$ cat src/rtl/memory_burst_ctrl_if.sv
// Request/data bus between the control unit and the burst-capable scratch RAM.
// The master side issues bursts and streams write data. The slave side returns read beats and status.
interface memory_burst_ctrl_if #(
    parameter int DATA_W = 8,
    parameter int ADDR_W = 4,
    parameter int LEN_W  = 4
);
    logic              mem_enable;
    logic              read_write;
    logic [ADDR_W-1:0] address_bus;
    logic [LEN_W-1:0]  burst_len;
    logic [DATA_W-1:0] data_bus_in;
    logic              data_in_valid;
    logic [DATA_W-1:0] data_bus_out;
    logic              data_out_valid;
    logic              busy;
    logic              done;
    logic              overrun;

    modport master (
        output mem_enable, read_write, address_bus, burst_len, data_bus_in, data_in_valid,
        input  data_bus_out, data_out_valid, busy, done, overrun
    );

    modport slave (
        input  mem_enable, read_write, address_bus, burst_len, data_bus_in, data_in_valid,
        output data_bus_out, data_out_valid, busy, done, overrun
    );
endinterface

$ cat src/rtl/memory_burst_ctrl.sv
// Single-port synchronous scratch RAM with a burst engine.
// The address auto-increments and wraps. Reset clears the whole array.
module memory_burst_ctrl #(
    parameter int DATA_W = 8,
    parameter int ADDR_W = 4,
    parameter int LEN_W  = 4
) (
    input logic              clk,
    input logic              rst,
    memory_burst_ctrl_if.slave bus
);
    localparam int DEPTH = 2 ** ADDR_W;

    typedef enum logic [1:0] {IDLE, RD, WR} state_t;

    state_t            state_q, state_d;
    logic [ADDR_W-1:0] ptr_q;
    logic [LEN_W-1:0]  rem_q;
    logic [DATA_W-1:0] mem [DEPTH];

    logic              accept, rd_beat, wr_beat, last_beat, overrun_d;
    logic [DATA_W-1:0] dout_q;
    logic              dvalid_q, done_q, overrun_q;

    always_ff @(posedge clk) begin
        if (rst) state_q <= IDLE;
        else     state_q <= state_d;
    end

    always_comb begin
        state_d   = state_q;
        accept    = 1'b0;
        rd_beat   = 1'b0;
        wr_beat   = 1'b0;
        last_beat = 1'b0;
        overrun_d = bus.mem_enable && (state_q != IDLE);
        case (state_q)
            IDLE: begin
                if (bus.mem_enable) begin
                    accept  = 1'b1;
                    state_d = bus.read_write ? RD : WR;
                end
            end
            RD: begin
                rd_beat   = 1'b1;
                last_beat = (rem_q == LEN_W'(1));
                if (last_beat) state_d = IDLE;
            end
            WR: begin
                // A write beat only happens when data is presented; otherwise the burst waits.
                if (bus.data_in_valid) begin
                    wr_beat   = 1'b1;
                    last_beat = (rem_q == LEN_W'(1));
                    if (last_beat) state_d = IDLE;
                end
            end
            default: state_d = IDLE;
        endcase
    end

    always_ff @(posedge clk) begin
        if (rst) begin
            for (int i = 0; i < DEPTH; i++) mem[i] <= '0;
            ptr_q     <= '0;
            rem_q     <= '0;
            dout_q    <= '0;
            dvalid_q  <= 1'b0;
            done_q    <= 1'b0;
            overrun_q <= 1'b0;
        end else begin
            if (accept) begin
                ptr_q <= bus.address_bus;
                rem_q <= (bus.burst_len == '0) ? LEN_W'(1) : bus.burst_len;
            end else if (rd_beat || wr_beat) begin
                ptr_q <= ptr_q + ADDR_W'(1);
                rem_q <= rem_q - LEN_W'(1);
            end
            if (wr_beat) mem[ptr_q] <= bus.data_bus_in;
            // The read bus is forced to zero outside a valid beat.
            dvalid_q  <= rd_beat;
            dout_q    <= rd_beat ? mem[ptr_q] : '0;
            done_q    <= last_beat;
            overrun_q <= overrun_d;
        end
    end

    assign bus.data_bus_out   = dout_q;
    assign bus.data_out_valid = dvalid_q;
    assign bus.busy           = (state_q != IDLE);
    assign bus.done           = done_q;
    assign bus.overrun        = overrun_q;

`ifndef SYNTHESIS
    always @(posedge clk) begin
        if (!rst && rd_beat) $display("READ  addr=%0h data=%0h", ptr_q, mem[ptr_q]);
        if (!rst && wr_beat) $display("WRITE addr=%0h data=%0h", ptr_q, bus.data_bus_in);
    end
`endif
endmodule
$ cat src/flat_wrapper.sv
// flat-port wrapper written by rule: the top's interface ports become plain ports
module memory_burst_ctrl_flat 
#(
    parameter int DATA_W = 8,
    parameter int ADDR_W = 4,
    parameter int LEN_W  = 4
)
  (clk, rst, bus_mem_enable, bus_read_write, bus_address_bus, bus_burst_len, bus_data_bus_in, bus_data_in_valid, bus_data_bus_out, bus_data_out_valid, bus_busy, bus_done, bus_overrun);
  memory_burst_ctrl_if #(.DATA_W(DATA_W), .ADDR_W(ADDR_W), .LEN_W(LEN_W)) bus_i ();
  input logic clk;
  input logic rst;
  input wire logic [$bits(bus_i.mem_enable)-1:0] bus_mem_enable;
  input wire logic [$bits(bus_i.read_write)-1:0] bus_read_write;
  input wire logic [$bits(bus_i.address_bus)-1:0] bus_address_bus;
  input wire logic [$bits(bus_i.burst_len)-1:0] bus_burst_len;
  input wire logic [$bits(bus_i.data_bus_in)-1:0] bus_data_bus_in;
  input wire logic [$bits(bus_i.data_in_valid)-1:0] bus_data_in_valid;
  output wire logic [$bits(bus_i.data_bus_out)-1:0] bus_data_bus_out;
  output wire logic [$bits(bus_i.data_out_valid)-1:0] bus_data_out_valid;
  output wire logic [$bits(bus_i.busy)-1:0] bus_busy;
  output wire logic [$bits(bus_i.done)-1:0] bus_done;
  output wire logic [$bits(bus_i.overrun)-1:0] bus_overrun;
  assign bus_i.mem_enable = bus_mem_enable;
  assign bus_i.read_write = bus_read_write;
  assign bus_i.address_bus = bus_address_bus;
  assign bus_i.burst_len = bus_burst_len;
  assign bus_i.data_bus_in = bus_data_bus_in;
  assign bus_i.data_in_valid = bus_data_in_valid;
  assign bus_data_bus_out = bus_i.data_bus_out;
  assign bus_data_out_valid = bus_i.data_out_valid;
  assign bus_busy = bus_i.busy;
  assign bus_done = bus_i.done;
  assign bus_overrun = bus_i.overrun;
  memory_burst_ctrl #(.DATA_W(DATA_W), .ADDR_W(ADDR_W), .LEN_W(LEN_W)) u_core (.clk(clk), .rst(rst), .bus(bus_i));
endmodule
$ cat config.mk
export PLATFORM = ihp-sg13g2
export DESIGN_NAME = memory_burst_ctrl_flat
export DESIGN_NICKNAME = d
export VERILOG_FILES = /design/src/rtl/memory_burst_ctrl_if.sv /design/src/rtl/memory_burst_ctrl.sv /design/src/flat_wrapper.sv
export SDC_FILE = /design/constraint.sdc
export NUM_CORES = 1
export LEC_CHECK = 0
export BUFFER_PORTS_ARGS = -buffer_cell sg13g2_buf_2
export CAP_MARGIN = 5
export CORE_MARGIN = 20
export CORE_UTILIZATION = 35
export DETAILED_ROUTE_END_ITERATION = 7
export PLACE_DENSITY = 0.6
export SYNTH_ARGS = -nofsm -noshare
export SYNTH_HDL_FRONTEND = slang
export SYNTH_SLANG_ARGS = --single-unit
$ cat constraint.sdc
create_clock -name clk -period 1.1 [get_ports clk]
set_input_delay 0.055 -clock clk [delete_from_list [all_inputs] [get_ports clk]]
set_output_delay 0.055 -clock clk [all_outputs]
set_load 0.02 [all_outputs]
# After elaboration in Yosys (flattened, before gate mapping)
# Memories as Yosys holds them, arrays and structs flattened. A register that Yosys moved wholly into a read port is not among the register bits.
# Index checks and enable logic that the tools add are counted.
# totals
reg_bits,13
mem_bits_rw,128
in_bits,21
output_inout_bits,12
memories,1
# op_classes
add_sub_neg,2
n_eq_ne,5
n_mux,25
n_bitwise,1
n_reduce_logical,9
# mem_list
name,depth,width,read_ports,rd_ports_with_merged_regs,wr,line_no,source
u_core.mem,16,8,1,1,16,memory_burst_ctrl.sv:19,logic [DATA_W-1:0] mem [DEPTH];
# ops
operator,count
$mux 4,6
$mux 1,12
$mux 2,4
$mux 8,1
$reduce_or 8->1,1
$pmux 2 s3,1
$add 4x1->4 const B,1
$eq 4x1->1 const B,1
$logic_not 4->1,1
$ne 2x2->1 const B,2
$reduce_bool 2->1,2
$sub 4x1->4 const B,1
$eq 2x1->1 const B,1
$eq 2x2->1 const B,1
$logic_not 2->1,1
$pmux 1 s2,1
$reduce_and 2->1,1
$reduce_or 2->1,1
$logic_and 1x1->1,1
$logic_or 1x1->1,1
$not 1->1,1

# Longest topological paths before layout
# Gate-level depths: netlist of run 1.
# logic_depth
ltp_word,7
ltp_mapped,6
ltp_nobuf,4

# Worst setup path before layout of run 1
# OpenSTA, ideal clock, no wires.
# synth_timing
path_kind,reg2reg
startpoint,register u_core.state_q[0]
endpoint,memory u_core.mem[14][0]
setup_ns,0.122
arrival_ns,0.971
required_time_ns,0.978
path_slack_ns,0.007
path_stages_with_launch,7
n_path_buf,2
period_less_slack_ns,1.093
cell_sequence,dfrbpq_1 -> buf_8 -> nand2b_2 -> nor4_2 -> nor2b_1 -> buf_8 -> mux2_1
# synth_lines
element,line_no,source
"start, declared",memory_burst_ctrl.sv:16,"state_t state_q, state_d;"
"start signal, assigned",memory_burst_ctrl.sv:27,else state_q <= state_d;
"end, declared",memory_burst_ctrl.sv:19,

==> results of run 1 <==
[worst register-to-register path: cells and delay by family, from the launching register on]
kind	cells	stage delay (ps)
muxes	1	140
DFF	1	170
and+or+nand+nor	3	410
buffers and inverters	2	270
[per-stage QoR]
stage	utilization (%)	power [uW]	cell area, sq um	worst slack (ps)
final	46.6	14900	18200	-8.92
after global routing	46.6	15300	18200	-87.4
after CTS	45.6	14900	17900	0.934
after detailed placement	40.8	8550	16000	-59.6
after global placement	40.8	8550	16000	-59.6
after floorplan	-	8250	15000	6.79
[cell usage in the layout, fill, tap and decap left out, types with 8 or more instances in the layout]
| master | Yosys | routed |
|---|---|---|
| mux4_1 | 32 | 32 |
| nand2_2 | 1 | 9 |
| and2_1 | 11 | 11 |
| inv_1 | 9 | 19 |
| mux2_1 | 129 | 129 |
| dlygate4sd3_1 | 0 | 20 |
| o21ai_1 | 14 | 14 |
| nor2_1 | 10 | 9 |
| nor2b_1 | 137 | 133 |
| buf_16 | 0 | 19 |
| buf_1 | 36 | 62 |
| a21oi_2 | 0 | 8 |
| buf_8 | 3 | 62 |
| a22oi_1 | 10 | 10 |
| dfrbpq_1 | 149 | 146 |
| tiehi | 1 | 149 |
| buf_2 | 10 | 58 |
[area by class of cell]
type	count	area, sq um
sequential	149	7300
multi-input combinational	411	6040
clock buffer	49	1500
clock inverter	11	59.9
fill	2242	20900
timing repair buffer	175	2170
inverter	11	68.9
tie	149	1080
[synthesized netlist by cell type (2+ instances only)]
master | n | area, sq um
buf_4 | 15 | 218
mux2_1 | 129 | 2340
nor2_1 | 10 | 72.6
inv_1 | 9 | 49.0
xnor2_1 | 2 | 29.0
a22oi_1 | 10 | 108
o21ai_1 | 14 | 127
a21oi_1 | 15 | 136
nand3_1 | 3 | 27.2
nand2b_1 | 3 | 27.2
a221oi_1 | 6 | 87.1
nand2b_2 | 2 | 29.0
nor3_1 | 6 | 54.4
nor2b_1 | 137 | 1240
or3_1 | 2 | 25.4
mux4_1 | 32 | 1220
a21o_1 | 2 | 25.4
and2_1 | 11 | 99.8
nand2_1 | 15 | 109
buf_8 | 3 | 70.8
buf_2 | 10 | 90.7
dfrbpq_1 | 149 | 7300
nor4_2 | 5 | 109
buf_1 | 36 | 261
[flip-flops by register name, summed over array words and instances (netlist names)]
signal	count
u_core.mem	128
u_core.bus.data_bus_out	8
u_core.ptr_q	4
u_core.rem_q	4
u_core.state_q	2
u_core.bus.data_out_valid	1
u_core.bus.done	1
u_core.bus.overrun	1
[worst paths after layout]
check,depth (start not counted),endpoint,slack (ps),startpoint
worst max-delay path,6,u_core.mem[0][4],-9,u_core.state_q[0]
worst min-delay path,3,u_core.mem[2][3],70,bus_data_bus_in[3]
worst max register to register,6,u_core.mem[0][4],-9,u_core.state_q[0]
worst min register to register,2,u_core.rem_q[1],340,u_core.rem_q[1]
[repair_timing]
item / CTS / global route
hold buffers: 19 / 1
endpoints found under the hold margin: 26 / 1
pin swaps: 1 / 11
gates resized for setup: 7 / 46
setup buffers: 0 / 13
setup endpoints to repair: 62 / 140
[per-layer routing]
| metal | wire length [microns] | part of all wire, % | vias up | GRT usage [%] |
|---|---|---|---|---|
| Metal1 | - | - | 2836 | - |
| Metal5 | 0 | 0 | - | 0 |
| Metal3 | 11700 | 46 | 40 | 10.1 |
| Metal2 | 13600 | 53 | 2308 | 13.9 |
| Metal4 | 195 | 0.77 | 0 | 0 |
[cell families after synthesis]
| kind of cell | Yosys count | share of synthesized area, % |
|---|---|---|
| and+or+nand+nor | 201 | 13.4 |
| muxes | 161 | 25.5 |
| DFF | 149 | 52.3 |
| buffers and inverters | 75 | 5.07 |
| AOI/OAI and AO/OA | 47 | 3.47 |
| xor gates and xnor gates | 2 | 0.208 |
| other | 1 | 0.0520 |
[power by group through the flow]
stage	clock (uW)	sequential (uW)	combinational [uW]
final	6270	7460	1190
after global routing	6580	7470	1260
after CTS	6330	7460	1080
after detailed placement	0	7520	1030
after global placement	0	7520	1030
after floorplan	0	7500	747
==> impl_results.md, run 1 <==
* Status: finished with violations
* Failing checks: max-fanout violations, negative setup slack
* H-tree depth at 5
* Min Tclk post-route at about 1100 ps
* Setup-failing EPs final at 12
* Switching share of power at between 10% and 20%
* Crit path cell chain: nand2b_2 -> nor4_2 -> buf_2 -> nand2_1 -> buf_8 -> mux2_1
* Residual DRC at 0
* RSZ-0062 raised after global routing: true
* Mapped Avg Cell Area at about 22 sq um
* Final wirelength at 25.4 mm
* Total track usage at approximately 5.9%
* Clk_skew at roughly 8 ps
* ANT nets after route at 0
* CP Launch Type: flop
* Comb power frac at 8.0%
* Yosys reg bits at 149
* Crit path DAT at 1360 ps
* PD cells at 818 nW/um^2
* NetSw at roughly 2500 uW
* N_diodes at 0
* Die height at about 240 microns
* Maxcap violations at 0
* Total die area at about 57000 sq um
* DRT Pass-1 Iters at 4
* Initial core utilization at around 36%
* Detailed Place HPWL at about 18 mm
* Cells after Synth at 636
* IO Pins at 33
* Syn Std Cell Area at ~14000 sq um
* Final max-slew violation count at 0
* Hold slack at between 60 and 70 ps
* Peak VDD IR at 12.7 mV
* Final cell count without fillers at about 960
* First-pass GRT wire length at a little under 40 mm
* F_max at 902 MHz
* Seq/Total Area, Yosys at between 50% and 60%
* NumNets Final at between 900 and 1000
* Initial DRC Count at roughly 190
* Buffers added on ports at 32
* Setup ws final at -8.92 ps
* Vias at between 5000 and 6000
* Int Pwr at 12500 uW
* HP Class: input port to flop
* Number of global-route vias before repair at between 5000 and 6000
* Syn. warnings at 1
* Total negative slack at -65.9 ps
* Die boundary width at roughly 240 microns
* Reg clk slew, reported paths at 30 ps
* Critical Path Fanout Max at 8
* Tapcells inserted at 0
* Routed length per placed instance at roughly 27 microns
* Dpl cells at between 800 and 900
* Area Growth Syn to Fin at 30.5%
* Worst path max stage delay at about 190 ps
* Top Family by Delay on Critical Path: simple AND/OR/NAND/NOR gates
* Initial antenna violation count at 0
* Tcrit/Tclk final at 101%
* Vias/cell at between 5 and 6
* Max-fanout violation count at 1
* CTS Buf Count at 49
* WS Path Type: flop to flop
* Netlist cell types at 34
* Cell Rows at between 50 and 60
* Later-pin clock latency in the skew report at ~370 ps
* Gr ovfl total at 0
* Slowest-stage cell, CP: nor4_2
* Clock share of power at 42.0%
* Largest net degree at the start of global routing at 17
* Final Wtd Congestion at 0.478
* Clock buffer depth at 3
* Worst path buffer plus inverter count at 2
* CTS Sinks at roughly 150
* Core Region at about 40000 sq um
* Worst path required time at around 1400 ps
* Final count of hold timing violations at 0
* Share of layout cells above drive strength 1 at a little under a fifth
* Top FF cell, synth: dfrbpq_1
* Leakage at roughly 1.4 uW
* Reg power frac at 50.0%
* TritonCTS clock tree: done
* Relative slew margins at between 90% and 100%
* Worst Tran Pin Value at 217 ps
* Crit. End Element: flop
* Root Buffer: buf_8
Note: power is estimated with default switching activity, not from simulation.
==> run 2, diff against run 1 <==
Settings changed: PLACE_DENSITY 0.6 to 0.58.
Clock period 1.1 ns to 1.05 ns, I/O delays scaled along.
==> run 2 against run 1 <==
Against the previous run:
- the flow still finishes with violations (max-fanout violations, negative setup slack)
- power up 4.8%
- combinational power up 4%
- non-clock buffer count up 24
- sequential share of layout area down 0.33 points
- die area unchanged
- global-route usage up 0.26 points
- register-to-register slack worse by 60 ps
- critical path type unchanged
- largest cell class unchanged
==> impl_results.md, run 2 (synthesis gave the netlist of run 1 again) <==
* Status: finished with violations
* Failing checks: max-fanout violations, negative setup slack
* Vias/cell at 5.39 (-0.70%)
* Top Family by Delay on Critical Path: simple AND/OR/NAND/NOR gates
* N_diodes at 0 (unchanged)
* Crit path cell chain: nand2b_2 -> buf_1 -> nor4_2 -> nor2b_2 -> buf_8 -> mux2_1
* Tcrit/Tclk final at 107% (+6.2 points)
* Buffers added on ports at 32 (unchanged)
* Tapcells inserted at 0 (unchanged)
* Final wirelength at 26.4 mm (+3.7%)
* Most flop-heavy register: u_core.mem
* Reg clk slew, reported paths at 30 ps (about the same)
* Detailed Place HPWL at 18.7 mm (+3.0%)
* WS Path Type: flop to flop
* Max-fanout violation count at 1 (unchanged)
* Worst path required time at 1300 ps (-50 ps)
* Worst path max stage delay at 190 ps (about the same)
* Total die area at 57500 sq um (unchanged)
* ANT nets after route at 0 (unchanged)
* Peak VDD IR at 14.9 mV (+18%)
* Critical Path Fanout Max at 7 (-1)
* Later-pin clock latency in the skew report at 370 ps (about the same)
* Crit path DAT at 1370 ps (about the same)
* RSZ-0062 raised after global routing: true
* TritonCTS clock tree: done
* Crit. End Element: flop
* Slowest-stage cell, CP: nor2b_2
* Gr ovfl total at 0 (unchanged)
* Initial core utilization at 35.7% (unchanged)
* Max reg flops at 128 (unchanged)
* HP Class: input port to flop
* Setup-failing EPs final at 110 (+98)
* PD cells at 850 nW/um^2 (+3.9%)
* Core Region at 39200 sq um (unchanged)
* Die boundary width at 240 microns (unchanged)
* Setup ws final at -73.4 ps (-64.5 ps)
* CP Depth at 6 (unchanged)
* Routed length per placed instance at 27.0 microns (+1.2%)
* Root Buffer: buf_8
* Vias at 5277 (+1.8%)
* Residual DRC at 0 (unchanged)
* CTS Buf Count at 49 (unchanged)
* Min Tclk post-route at 1120 ps (+14.5 ps)
* Share of layout cells above drive strength 1 at 18.4% (-0.46 points)
* Die height at 240 microns (unchanged)
* CTS Sinks at 149 (unchanged)
* NumNets Final at 991 (+2.5%)
* Maxcap violations at 0 (unchanged)
* Commonest non-fill, non-tap cells in the layout: 149 x tiehi, 144 x dfrbpq_1, 132 x nor2b_1, 129 x mux2_1, 94 x buf_1
* Relative slew margins at 90.2% (-1.2 points)
* Number of global-route vias before repair at 5823 (+4.0%)
* Worst reg2reg path depth at 6 (unchanged)
* Area Growth Syn to Fin at 31.7%
* Clk_skew at 7.44 ps (-0.607 ps)
* Total power at 15600 uW (+4.8%)
* Most common cell after layout, fill and taps aside: tiehi
* Leakage at 1.43 uW (-0.58%)
* Hold depth at 3 (unchanged)
* Pre-CTS setup slack at -122 ps (-62.1 ps)
* DRT Pass-1 Iters at 4 (unchanged)
* Final count of hold timing violations at 0 (unchanged)
* Largest net degree at the start of global routing at 17 (unchanged)
* Cell Rows at 52 (unchanged)
* Worst Tran Pin Value at 247 ps (+30.0 ps)
* Worst path buffer plus inverter count at 2 (unchanged)
* Total track usage at 6.17% (+0.26 points)
* Clock buffer depth at 3 (unchanged)
* First-pass GRT wire length at 40.4 mm (+4.2%)
* F_max at 890 MHz (-1.3%)
* Initial DRC Count at 145 (-22%)
* H-tree depth at 5 (unchanged)
* CP Launch Type: flop
* Final max-slew violation count at 0 (unchanged)
* Initial antenna violation count at 0 (unchanged)
* Final Wtd Congestion at 0.475 (-0.56%)
* IO Pins at 33 (unchanged)
==> run 2: final timing paths <==
| path | endpoint | slack, ps | start |
|---|---|---|---|
| hold reg to reg | u_core.rem_q[1] | 340 | u_core.rem_q[1] |
| setup / recovery | u_core.mem[13][7] | -70 | u_core.state_q[0] |
| hold / removal | u_core.mem[11][7] | 60 | bus_data_bus_in[7] |
| setup reg to reg | u_core.mem[13][7] | -70 | u_core.state_q[0] |
==> run 2: final cells by class <==
class,instances,area [sq um]
flip-flops and latches,149,7310
multi-input cells,411,6050
fillers,2222,20800
clock inverters,11,59.9
clock buffers,49,1500
repair buffers,199,2320
inverters,11,68.9
tie cells,149,1080
==> run 2: timing repair <==
item / CTS / global route
endpoints found under the setup margin: 141 / 145
hold endpoints to repair: 22 / 0
pin swaps: 10 / 12
gates resized for setup: 39 / 19
hold buffers: 17 / 0
setup buffers: 16 / 3
==> run 2: through the flow <==
step           instance area, sq um  setup TNS (ps)  hold slack, ps  instances  util, %
2_1_floorplan                 15000               0             167        784        -
3_3_place_gp                  16100           -8850             242        885     41.2
3_5_place_dp                  16100           -9420             256        885     41.2
4_1_cts                       18300           -5040            40.2        978     46.7
5_1_grt                       18400          -13560            50.1        979     47.0
6_report                      18400           -4340            57.4        979     47.0
==> run 2: where the power goes <==
| group | total, uW | switching, uW | internal [uW] |
|---|---|---|---|
| Combinational | 1240 | 527 | 708 |
| Sequential | 7830 | 43.6 | 7780 |
| Clock | 6570 | 2030 | 4550 |
| Total | 15600 | 2600 | 13000 |
==> run 2: per-layer routing <==
| metal | vias to the layer above | global-route usage (%) | wire, microns |
|---|---|---|---|
| Metal1 | 2889 | - | - |
| Metal2 | 2351 | 14.7 | 14200 |
| Metal3 | 37 | 10.4 | 12000 |
| Metal4 | 0 | 0 | 209 |
| Metal5 | - | 0 | 0 |
==> run 2: tightest hold or removal path, cell delays in order <==
cell and delay, ps:
buf_2 60, buf_1 140, mux2_1 140
